**config.mk**
```make
export PLATFORM = asap7
export DESIGN_NAME = epoch_scheduler
export DESIGN_NICKNAME = d
export VERILOG_FILES = /design/src/rtl/epoch_scheduler.sv
export SDC_FILE = /design/constraint.sdc
export NUM_CORES = 1
export LEC_CHECK = 0
export ABC_AREA = 1
export BUFFER_PORTS_ARGS = -buffer_cell BUFx4_ASAP7_75t_R
export CAP_MARGIN = 20
export CELL_PAD_IN_SITES_DETAIL_PLACEMENT = 0
export CELL_PAD_IN_SITES_GLOBAL_PLACEMENT = 2
export CORE_MARGIN = 2
export CORE_UTILIZATION = 41
export CORNER = TC
export CTS_BUF_LIST = BUFx8_ASAP7_75t_R BUFx16f_ASAP7_75t_R
export DETAILED_ROUTE_END_ITERATION = 7
export PLACE_DENSITY = 0.89
export SYNTH_ARGS = -nofsm -noshare
export SYNTH_HDL_FRONTEND = slang
export SYNTH_SLANG_ARGS = --single-unit
```
**constraint.sdc**
```tcl
# times in ps, capacitances in fF
create_clock -name clk -period 1180 [get_ports clk]
set_input_delay 59 -clock clk [delete_from_list [all_inputs] [get_ports clk]]
set_output_delay 59 -clock clk [all_outputs]
set_load 2 [all_outputs]
```
**src/rtl/epoch_scheduler.sv**
```systemverilog
// Epoch/sample sequencer driving the load, feed-forward and back-prop engines.
// Optional per-phase watchdog is compiled in when SCHED_WATCHDOG_EN is defined.
module epoch_scheduler #(
    parameter int CNT_W     = 16,
    parameter int WDT_LIMIT = 65535
) (
    input  logic             clk,
    input  logic             reset,
    input  logic             start,
    input  logic             mode,
    input  logic [CNT_W-1:0] num_samples,
    input  logic [CNT_W-1:0] num_epochs,
    input  logic             abort,
    input  logic             fin_ld,
    input  logic             fin_ff,
    input  logic             fin_bp,
    output logic             run_ld,
    output logic             run_ff,
    output logic             run_bp,
    output logic [CNT_W-1:0] sample_idx,
    output logic [CNT_W-1:0] epoch_idx,
    output logic             busy,
    output logic             done,
    output logic             err
);

    typedef enum logic [2:0] {
        S_IDLE,
        S_LD,
        S_FF,
        S_BP,
        S_NEXT,
        S_DONE,
        S_ERR
    } state_t;

    localparam logic [CNT_W-1:0] CNT_ONE = CNT_W'(1);

    state_t           state_q, state_d;
    logic             mode_q, mode_d;
    logic [CNT_W-1:0] ns_q, ns_d;
    logic [CNT_W-1:0] ne_q, ne_d;
    logic [CNT_W-1:0] sidx_q, sidx_d;
    logic [CNT_W-1:0] eidx_q, eidx_d;
    logic             run_ld_q, run_ld_d;
    logic             run_ff_q, run_ff_d;
    logic             run_bp_q, run_bp_d;
    logic             busy_q, busy_d;
    logic             done_q, done_d;
    logic             wdt_expired;

`ifdef SCHED_WATCHDOG_EN
    localparam int               WDT_W    = (WDT_LIMIT > 1) ? $clog2(WDT_LIMIT) : 1;
    localparam logic [WDT_W-1:0] WDT_LAST = WDT_W'(WDT_LIMIT - 1);
    localparam logic [WDT_W-1:0] WDT_ONE  = WDT_W'(1);

    logic [WDT_W-1:0] wdt_q, wdt_d;
    logic             err_q, err_d;

    assign wdt_expired = (wdt_q == WDT_LAST);

    // Counter restarts whenever a phase is (re)entered and only runs while parked in one.
    always_comb begin
        wdt_d = '0;
        if ((state_d == state_q) && (state_q inside {S_LD, S_FF, S_BP})) begin
            wdt_d = wdt_q + WDT_ONE;
        end
        err_d = err_q;
        if ((state_q == S_IDLE) && start) begin
            err_d = 1'b0;
        end
        if (state_d == S_ERR) begin
            err_d = 1'b1;
        end
    end

    always_ff @(posedge clk) begin
        if (reset) begin
            wdt_q <= '0;
            err_q <= 1'b0;
        end else begin
            wdt_q <= wdt_d;
            err_q <= err_d;
        end
    end

    assign err = err_q;
`else
    assign wdt_expired = 1'b0;
    assign err         = 1'b0;
`endif

    always_comb begin
        state_d = state_q;
        mode_d  = mode_q;
        ns_d    = ns_q;
        ne_d    = ne_q;
        sidx_d  = sidx_q;
        eidx_d  = eidx_q;

        // Abort wins over any phase completion seen in the same cycle.
        if (abort && (state_q != S_IDLE)) begin
            state_d = S_IDLE;
        end else begin
            case (state_q)
                S_IDLE: begin
                    if (start) begin
                        sidx_d = '0;
                        eidx_d = '0;
                        if ((num_samples != '0) && (num_epochs != '0)) begin
                            mode_d  = mode;
                            ns_d    = num_samples;
                            ne_d    = num_epochs;
                            state_d = S_LD;
                        end else begin
                            state_d = S_DONE;
                        end
                    end
                end
                S_LD: begin
                    if (fin_ld) begin
                        state_d = S_FF;
                    end else if (wdt_expired) begin
                        state_d = S_ERR;
                    end
                end
                S_FF: begin
                    if (fin_ff) begin
                        state_d = mode_q ? S_BP : S_NEXT;
                    end else if (wdt_expired) begin
                        state_d = S_ERR;
                    end
                end
                S_BP: begin
                    if (fin_bp) begin
                        state_d = S_NEXT;
                    end else if (wdt_expired) begin
                        state_d = S_ERR;
                    end
                end
                S_NEXT: begin
                    if (sidx_q < ns_q - CNT_ONE) begin
                        sidx_d  = sidx_q + CNT_ONE;
                        state_d = S_LD;
                    end else begin
                        sidx_d = '0;
                        if (eidx_q < ne_q - CNT_ONE) begin
                            eidx_d  = eidx_q + CNT_ONE;
                            state_d = S_LD;
                        end else begin
                            state_d = S_DONE;
                        end
                    end
                end
                S_DONE: begin
                    state_d = S_IDLE;
                end
                S_ERR: begin
                    state_d = S_ERR;
                end
                default: begin
                    state_d = S_IDLE;
                end
            endcase
        end

        // Outputs are registered copies decoded from the next state.
        run_ld_d = (state_d == S_LD);
        run_ff_d = (state_d == S_FF);
        run_bp_d = (state_d == S_BP);
        busy_d   = (state_d != S_IDLE);
        done_d   = (state_d == S_DONE);
    end

    always_ff @(posedge clk) begin
        if (reset) begin
            state_q  <= S_IDLE;
            mode_q   <= 1'b0;
            ns_q     <= '0;
            ne_q     <= '0;
            sidx_q   <= '0;
            eidx_q   <= '0;
            run_ld_q <= 1'b0;
            run_ff_q <= 1'b0;
            run_bp_q <= 1'b0;
            busy_q   <= 1'b0;
            done_q   <= 1'b0;
        end else begin
            state_q  <= state_d;
            mode_q   <= mode_d;
            ns_q     <= ns_d;
            ne_q     <= ne_d;
            sidx_q   <= sidx_d;
            eidx_q   <= eidx_d;
            run_ld_q <= run_ld_d;
            run_ff_q <= run_ff_d;
            run_bp_q <= run_bp_d;
            busy_q   <= busy_d;
            done_q   <= done_d;
        end
    end

    assign run_ld     = run_ld_q;
    assign run_ff     = run_ff_q;
    assign run_bp     = run_bp_q;
    assign sample_idx = sidx_q;
    assign epoch_idx  = eidx_q;
    assign busy       = busy_q;
    assign done       = done_q;

endmodule
```
==> results of run 1 <==
-- routing by layer --
metal / global-route usage (%) / routed length [microns] / part of all wire [%]
M7: 0 / 0 / 0
M2: 14.17 / 686 / 40
M3: 13.23 / 848 / 50
M4: 2.380 / 124 / 7.3
M6: 0 / 0 / 0
M5: 1.571 / 44 / 2.6
-- critical path, delay by kind of cell (launching register included) --
family                 cells  cell delay (ps)
AND/OR/NAND/NOR            7              254
AO/OA/AOI/OAI              2              100
buffers and inverters      1               78
flip-flops                 1               69
-- final cells by class --
| type | count | area share [%] |
|---|---|---|
| inverters | 96 | 4.641 |
| multi-input cells | 486 | 57.59 |
| clock buffers | 10 | 2.073 |
| well taps | 102 | 3.254 |
| clock inverters | 6 | 0.5263 |
| repair buffers | 77 | 8.581 |
| tie cells | 1 | 0.04785 |
| flip-flops and latches | 73 | 23.29 |
-- flip-flops by register name, summed over array words and instances, names as in the netlist --
signal / count
run_ld: 1
ne_q: 16
state_q: 3
run_bp: 1
epoch_idx: 16
ns_q: 16
mode_q: 1
run_ff: 1
sample_idx: 16
done: 1
busy: 1
-- per-stage QoR --
stage	hold slack [ps]	instances	cell area, sq um	worst slack [ps]
6_report	30.46	851	91.42	655.0
5_1_grt	28.15	851	91.42	631.2
4_1_cts	28.35	851	91.42	657.0
3_5_place_dp	59.39	835	89.04	654.4
3_3_place_gp	59.03	835	89.04	664.1
2_1_floorplan	56.68	683	80.73	749.7
-- cells in the final DEF, fill, tap and decap left out, types with 9 or more instances in the layout --
cell | netlist | layout
AOI21x1 | 38 | 38
AO21x1 | 18 | 18
AND2x2 | 27 | 27
NOR2x1 | 63 | 63
INVx1 | 94 | 94
NAND2x1 | 100 | 100
XOR2x2 | 22 | 22
BUFx8 | 0 | 9
OA21x2 | 9 | 9
NAND3x1 | 25 | 25
OR3x1 | 9 | 9
AND3x1 | 24 | 24
OAI21x1 | 53 | 53
AND4x1 | 10 | 10
BUFx4 | 0 | 76
DFFHQNx1 | 73 | 73
OR4x1 | 10 | 10
OA211x2 | 33 | 33
-- power by group through the flow --
stage                     logic, mW  clock network, mW  registers (mW)
final                        0.0868             0.0640          0.0893
after global placement       0.0862                  0          0.0918
after CTS                    0.0874             0.0648          0.0894
after detailed placement     0.0872                  0          0.0919
after floorplan              0.0777                  0          0.0902
after global routing         0.0916             0.0673          0.0898
-- synth_stat cells, types with 18 or more instances --
master,n,area (sq um)
AND2x2,27,2.362
AND3x1,24,2.100
AO21x1,18,1.575
AOI21x1,38,4.432
BUFx2,21,1.531
DFFHQNx1,73,21.29
INVx1,94,4.112
NAND2x1,100,8.748
NAND3x1,25,4.010
NOR2x1,63,5.511
OA211x2,33,3.849
OAI21x1,53,6.182
XOR2x2,22,3.528
-- worst paths after layout --
path | endpoint | slack, ps
max | sample_idx[8] | 655
min | epoch_idx[13] | 30
min reg2reg | epoch_idx[15] | 59
max reg2reg | sample_idx[8] | 655
-- kinds of logic (layout without fill, tap and decap cells) --
logic type      count (synthesis)  after routing  share of synthesized area [%]
xor+xnor                       23             23                          4.569
flops                          73             73                          26.37
buf+inv                       123            189                          8.362
other cells                     1              1                        0.05418
simple gates                  300            300                          37.51
fa+ha+maj                       6              6                         0.9753
compound gates                157            157                          22.16
==> impl_metrics.toml, run 1 <==
[outcome]
status = "finished, final reports clean"

[hold_path]
holdPathStages = 2
hp-start = "reset"
hp-class = "in -> reg"

[floorplan]
core_sq_um = 191.8
die_w_microns = 18.03
rows = 51
die-area_sq_um = 325.2
dieHeight_microns = 18.03
start_util_pct = 42.08
ios = 78

[route]
drc = 0
num_vias = 5730
wirelength_microns = 1705
via_per_inst = 6.733
ant_nets = 0
wl_per_cell_microns = 2.004
drt-initial-drc-count = 118
firstDrtPassIters = 3

[flow_run]
max_cap_viol_count = 0

[finish]
area_growth_pct = 13.24
multiInputGateArea_sq_um = 52.65
n_fill_cell = 1000
fin_util_pct = 47.65
drive_gt1_share_pct = 28.57
seqCellArea_sq_um = 21.29
final_nets = 784
n_antenna_cell = 0

[sta]
finalSetupViolations = 0
setup_tns_ps = 0
maxSlewViolCount = 0
rsz0062_at_grt = "no"
finalCritPeriodShare_pct = 44.50
skew_ps = 3.130
period_needed_ps = 525.1
tightest_slew_ps = 242.4
hold_violations = 0
max-slew-margin-rel_pct = 24.26
fmax_mhz = 1905

[clock_tree]
cts_buffers = 9
clk_latency_ps = 55
clk_pin_slew_ps = 18
cts_tree = "done"
post-cts-setup-buffers = 0
clkSinkCount = 73
cts_root_buffer = "BUFx8"
post_cts_resized = 0
h-tree-depth = 3
clockBufferDepth = 2
hold_buffers = 0

[power_and_ir_drop]
switching_share_pct = 36.83
p_per_area_mw_per_mm2 = 2627
vdd_drop_max_v = 0.0007557
clockPowerShare_pct = 26.6
internal-power_mw = 0.1516
report.power.total_mw = 0.2401
p_leak_nw = 80.33
seqPwrFrac_pct = 37.2
p_comb_share_pct = 36.2
p_sw_mw = 0.08843

[critical_path]
required_ps = 1221
crit_type = "reg -> reg"
crit_arrival_ps = 566
slowest_delay_ps = 82
start_kind = "flop"
critPathMaxFanout = 14
critical_path.startpoint = "state_q[1]"
r2r-start = "state_q[1]"
worstSetupEndpointType = "flop"
path_cells = "NAND2x1 -> NOR2x1 -> INVx1 -> OAI21x1 -> AND2x2 -> AND3x1 -> AND3x1 -> AND2x2 -> AO21x1 -> AND4x1"
reg2regPathDepth = 10
slowest_stage = "OAI21x1"

[global_route]
grt_max_degree = 61
grt-ovfl-total = 0
grt_use_total_pct = 6.465
grt_pass1_wl_microns = 2742
grt_pass1_vias = 5477

[place]
hpwl_microns = 1399
gp_congestion = 0.5585
port_buffers = 76

[synthesis]
synthArstFlopShare_pct = 0
synth_fp_nets = 723
syn-instance-count = 683
yosys_warnings = 1
avgSynthCellArea_sq_um = 0.1182
yosys_most_used_dff = "DFFHQNx1"
synthDistinctLibCells = 34
synth_seq_area_share_pct = 26.37
syn_area_sq_um = 80.73
ys_ff_latch = 73
(Power assumes the default switching activity.)
==> run 2, diff against run 1 <==
==> config.mk (replaced) <==
export PLATFORM = asap7
export DESIGN_NAME = epoch_scheduler
export DESIGN_NICKNAME = d
export VERILOG_FILES = /design/src/rtl/epoch_scheduler.sv
export SDC_FILE = /design/constraint.sdc
export NUM_CORES = 1
export LEC_CHECK = 0
export ABC_AREA = 0
export BUFFER_PORTS_ARGS = -buffer_cell BUFx4_ASAP7_75t_R
export CAP_MARGIN = 20
export CELL_PAD_IN_SITES_DETAIL_PLACEMENT = 0
export CELL_PAD_IN_SITES_GLOBAL_PLACEMENT = 2
export CORE_MARGIN = 2
export CORE_UTILIZATION = 38
export CORNER = TC
export CTS_BUF_LIST = BUFx8_ASAP7_75t_R BUFx16f_ASAP7_75t_R
export DETAILED_ROUTE_END_ITERATION = 7
export PLACE_DENSITY = 0.84
export SYNTH_ARGS = -nofsm -noshare
export SYNTH_HDL_FRONTEND = slang
export SYNTH_SLANG_ARGS = --single-unit
==> constraint.sdc (replaced) <==
# times in ps, capacitances in fF
create_clock -name clk -period 496 [get_ports clk]
set_input_delay 24.8 -clock clk [delete_from_list [all_inputs] [get_ports clk]]
set_output_delay 24.8 -clock clk [all_outputs]
set_load 2 [all_outputs]
==> run 2 against run 1 <==
First-iteration DRC count up 28%; synthesized area is 1.8% lower; via count grew 12%; critical path depth is 1 lower; synthesized cell count decreased by 3.2%; global-route usage rose by 0.40 points; clock power increased by 110%; sequential power increased by 130%; critical endpoint is now sample_idx[1]; largest cell class unchanged.
==> impl_metrics.toml, run 2 <==
[synthesis]
synthDistinctLibCells = 47
yosysTopAreaCell = "DFFHQNx1"
syn-instance-count = 661
avgSynthCellArea_sq_um = 0.1199
ys_ff_latch = 73
yosys_warnings = 1
synth_fp_nets = 701
synthArstFlopShare_pct = 0
synth_seq_area_share_pct = 26.85
synth.most_common_cell = "DFFHQNx1"
syn_area_sq_um = 79.29
synth_top_area_share_pct = 26.85
netlist_top_cells_area = "DFFHQNx1 (27%), OA211x2 (7.8%), NAND2x1 (5.5%), AO21x1 (5.3%), AND3x1 (4.2%)"
yosys_most_used_dff = "DFFHQNx1"
yosys-top-cells-count = "DFFHQNx1 (73), INVx1 (71), OA211x2 (53)"

[clock_tree]
clk_latency_ps = 55
h-tree-depth = 3
cts_root_buffer = "BUFx8"
cts_tree = "done"
clk_pin_slew_ps = 17
clkSinkCount = 73
post-cts-setup-buffers = 0
clockBufferDepth = 2
cts_buffers = 9

[critical_path]
rr_endpoint = "sample_idx[1]"
reg2regPathDepth = 9
r2r-start = "ns_q[1]"
start_kind = "flop"
crit_type = "reg -> reg"
required_ps = 546
critPathMaxFanout = 16
critical_path.startpoint = "ns_q[1]"
endpoint = "sample_idx[1]"
crit_arrival_ps = 533
rrSetupSlack_ps = 13
worstSetupEndpointType = "flop"

[outcome]
status = "finished, final reports clean"

[sta]
tightest_slew_ps = 116.3
rsz0062_at_grt = "no"
fmax_mhz = 2071
max-slew-margin-rel_pct = 63.64
finalSetupViolations = 0
finalCritPeriodShare_pct = 97.37
period_needed_ps = 482.9
skew_ps = 3.635
hold_violations = 0
setup_slack_ps = 13.05
setup_tns_ps = 0
maxSlewViolCount = 0

[route]
drc = 0
firstDrtPassIters = 4
drt-initial-drc-count = 151
wirelength_microns = 1969
wl_per_cell_microns = 2.361
ant_nets = 0
num_vias = 6391
via_per_inst = 7.663

[place]
port_buffers = 76
hpwl_microns = 1535
gp_congestion = 0.5672
preCtsSetupSlack_ps = 22.48

[global_route]
grt_max_degree = 37
grt-ovfl-total = 0
grt_pass1_vias = 5875
grt_use_total_pct = 6.863
grt_pass1_wl_microns = 3046

[finish]
drive_gt1_share_pct = 40.55
final_cell_mix = "BUFx4 (76), DFFHQNx1 (73), INVx1 (72)"
area_growth_pct = 14.10
final_nets = 767
fin_util_pct = 44.86
layout_commonest_cell = "BUFx4"
n_antenna_cell = 0

[floorplan]
start_util_pct = 39.31
dieHeight_microns = 18.44
ios = 78
die-area_sq_um = 340.2
rows = 52
core_sq_um = 201.7
die_w_microns = 18.44

[power_and_ir_drop]
report.power.total_mw = 0.5103
p_leak_nw = 86.23
p_per_area_mw_per_mm2 = 5641
vdd_drop_max_v = 0.001475

[hold_path]
holdPathStages = 3
hp-class = "in -> reg"

[flow_run]
max_cap_viol_count = 0
==> run 2: cell count changes after synthesis, moves of 23 or more <==
cell | previous run | this run
NAND2x1 | 100 | 50
AO21x1 | 18 | 48
INVx1 | 94 | 71
OAI21x1 | 53 | 14
NOR2x1 | 63 | 17
==> run 2: area by class of cell <==
cell class | count | area [sq um]
clock buffer | 10 | 1.750
fill | 1027 | 111.2
sequential | 73 | 21.29
tap | 104 | 3.033
inverter | 73 | 3.222
multi-input combinational | 467 | 50.74
tie | 1 | 0.04374
clock inverter | 4 | 0.2624
timing repair buffer | 102 | 10.13
==> run 2: per-stage QoR <==
stage	cells	hold slack (ps)	cell area, sq um
finish	834	7.831	90.47
global route	834	6.361	90.47
CTS	834	5.569	90.47
detailed placement	819	48.74	88.38
global placement	819	49.36	88.38
floorplan	661	20.49	79.29
==> run 2: logic make-up after synthesis <==
family                     after synthesis  share of synthesized area [%]
and+or+nand+nor                        237                          28.76
AOI/OAI and AO/OA                      203                          29.83
buffers and inverters                  120                          9.103
DFF                                     73                          26.85
xor gates and xnor gates                25                          5.075
adders and majority gates                2                         0.3310
other                                    1                        0.05517
==> run 2: how the worst min path moves through the flow <==
stage,slack [ps],startpoint,to
finish,8,reset,epoch_idx[15]
global route,6,num_samples[11],ns_q[11]
CTS,6,reset,epoch_idx[15]
detailed placement,49,reset,epoch_idx[15]
global placement,49,reset,epoch_idx[15]
floorplan,20,reset,epoch_idx[15]
==> run 2: metal layers <==
metal	GRT usage [%]	vias up	routed length, microns
M5	1.803	0	59
M6	0	0	0
M7	0	-	0
M3	13.74	335	958
M2	15.58	3498	794
M4	2.197	57	156
M1	-	2501	-
==> run 2: power breakdown <==
group	leakage (nW)	internal, mW	switching (mW)
logic	67.3	0.0915	0.0788
registers	16.3	0.190	0.0147
clock network	2.64	0.0709	0.0645
total	86.2	0.352	0.158
==> run 2: repair_timing <==
action | 4_1_cts | 5_1_grt
hold endpoints to repair | 1 | 0
resized for setup | 0 | 0
hold buffers | 1 | 0
==> run 2: critical path, cell delays in order (launching register included) <==
cell and delay, ps:
DFFHQNx1 73, AND5x2 63, AND4x1 62, NOR2x1 24, OR4x2 47, AO21x1 24
OA31x2 29, OA21x2 45, OA21x2 52, OA211x2 50
==> run 3, diff against run 2 <==
--- a/config.mk
+++ b/config.mk
@@ -16,6 +16,8 @@
 export CTS_BUF_LIST = BUFx8_ASAP7_75t_R BUFx16f_ASAP7_75t_R
 export DETAILED_ROUTE_END_ITERATION = 7
 export PLACE_DENSITY = 0.84
+export RECOVER_POWER = 25
+export REMOVE_ABC_BUFFERS = 1
 export SYNTH_ARGS = -nofsm -noshare
 export SYNTH_HDL_FRONTEND = slang
 export SYNTH_SLANG_ARGS = --single-unit
==> run 3 against run 2 <==
Total power decreased by 1.0%; setup slack improved by 10 ps; count of clock-buffer cells in the layout shrank 1; clock skew fell by 0.40 ps; critical path depth grew 1; first-iteration DRC count grew 9.9%; sequential cell count stayed put; global-route usage down 0.14 points; highest routed layer unchanged.
==> impl_metrics.toml, run 3 (synthesis results as in run 2) <==
[global_route]
grt_pass1_wl_microns = 2993
grt_max_degree = 30
grt-ovfl-total = 0
grt_pass1_vias = 5841
grt_use_total_pct = 6.726

[sta]
period_needed_ps = 472.7
finalSetupViolations = 0
rsz0062_at_grt = "no"
setup_tns_ps = 0
hold_violations = 0
finalCritPeriodShare_pct = 95.30
fmax_mhz = 2116
max-slew-margin-rel_pct = 54.43
skew_ps = 3.238
tightest_slew_ps = 145.8
maxSlewViolCount = 0

[clock_tree]
cts_buffers = 9
clockBufferDepth = 2
clkSinkCount = 73
cts_tree = "done"
clk_latency_ps = 54
clk_pin_slew_ps = 16
h-tree-depth = 3
cts_root_buffer = "BUFx8"
post_cts_resized = 0

[route]
ant_nets = 0
drt-initial-drc-count = 166
num_vias = 6432
via_per_inst = 7.657
drc = 0
firstDrtPassIters = 4
wirelength_microns = 1935
wl_per_cell_microns = 2.304

[critical_path]
required_ps = 538
worstSetupEndpointType = "flop"
crit_arrival_ps = 515
start_kind = "flop"
crit_type = "reg -> reg"
critPathMaxFanout = 14

[finish]
fin_cells = 840
multiInputGateArea_sq_um = 50.74
layout_commonest_cell = "BUFx4"
area_growth_pct = 14.29
final_nets = 772
final_cell_mix = "BUFx4 (76), INVx1 (74), DFFHQNx1 (73)"
post-route-cell-area_sq_um = 90.61
seqCellArea_sq_um = 21.29
n_antenna_cell = 0
n_fill_cell = 1018
drive_gt1_share_pct = 40.76

[power_and_ir_drop]
p_per_area_mw_per_mm2 = 5573
p_leak_nw = 86.32
vdd_drop_max_v = 0.001360

[floorplan]
die_w_microns = 18.44
core_sq_um = 201.7
ios = 78
rows = 52
die-area_sq_um = 340.2
dieHeight_microns = 18.44
start_util_pct = 39.31

[place]
gp_congestion = 0.5767
port_buffers = 76
dpl_cell_area_sq_um = 88.70
dp.cells = 824
hpwl_microns = 1519

[hold_path]
hp-class = "in -> reg"

[flow_run]
max_cap_viol_count = 0

[outcome]
status = "finished, final reports clean"
==> run 3: changes by cell type in the layout (fill, tap and decap cells not counted), sizes merged <==
cell  delta
INV      +2
BUF      +4
==> run 3: cell type report <==
type,instances,share of cell area (%)
Sequential cell,73,23.49
Clock inverter,6,0.3701
Tap cell,104,3.347
Tie cell,1,0.04827
Clock buffer,9,1.738
Multi-Input combinational cell,467,55.99
Timing Repair Buffer,107,11.47
Inverter,73,3.540
==> run 3: final timing paths <==
kind | from | endpoint | slack [ps] | cells past startpoint
worst max-delay path | ne_q[3] | epoch_idx[2] | 23 | 10
worst min-delay path | reset | epoch_idx[15] | 6 | 3
worst max register to register | ne_q[3] | epoch_idx[2] | 23 | 10
worst min register to register | sample_idx[10] | sample_idx[11] | 71 | 2
==> run 3: power by group <==
group	internal (mW)	switching, mW	leakage [nW]
combinational	0.0921	0.0807	67.6
clock	0.0646	0.0646	2.43
sequential	0.190	0.0131	16.3
total	0.347	0.158	86.3
==> run 3: worst max-delay path, cell delays in order (launching register included) <==
cell and delay [ps]:
DFFHQNx1 61, AND4x1 76, AND3x1 43, XNOR2x2 38, XNOR2x2 28, NOR3x1 16, AND4x2 38, AO211x2 41
AOI21x1 56, AOI21x1 27, OA31x2 31
==> run 3: routing by layer <==
metal  wire length, microns  vias to the layer above  GRT usage (%)
M7                        0                        -              0
M6                        0                        0              0
M5                       56                        0          2.037
M4                      169                       51          2.118
M3                      908                      367          13.14
M2                      801                     3502          15.44
M1                        -                     2512              -
==> run 3: metrics by stage <==
step	setup WS (ps)	utilization (%)	power, mW	hold WS (ps)
final	23.30	44.93	0.5050	5.644
after floorplan	13.21	-	0.3446	20.49
after global routing	8.511	44.93	0.5210	4.654
after detailed placement	22.70	43.99	0.3807	48.04
after global placement	25.75	43.99	0.3794	48.19
after CTS	25.41	44.97	0.5068	2.860
==> run 3: repair_timing <==
action	in CTS	in global routing
endpoints found under the hold margin	1	0
setup buffers	0	0
hold buffers	1	0
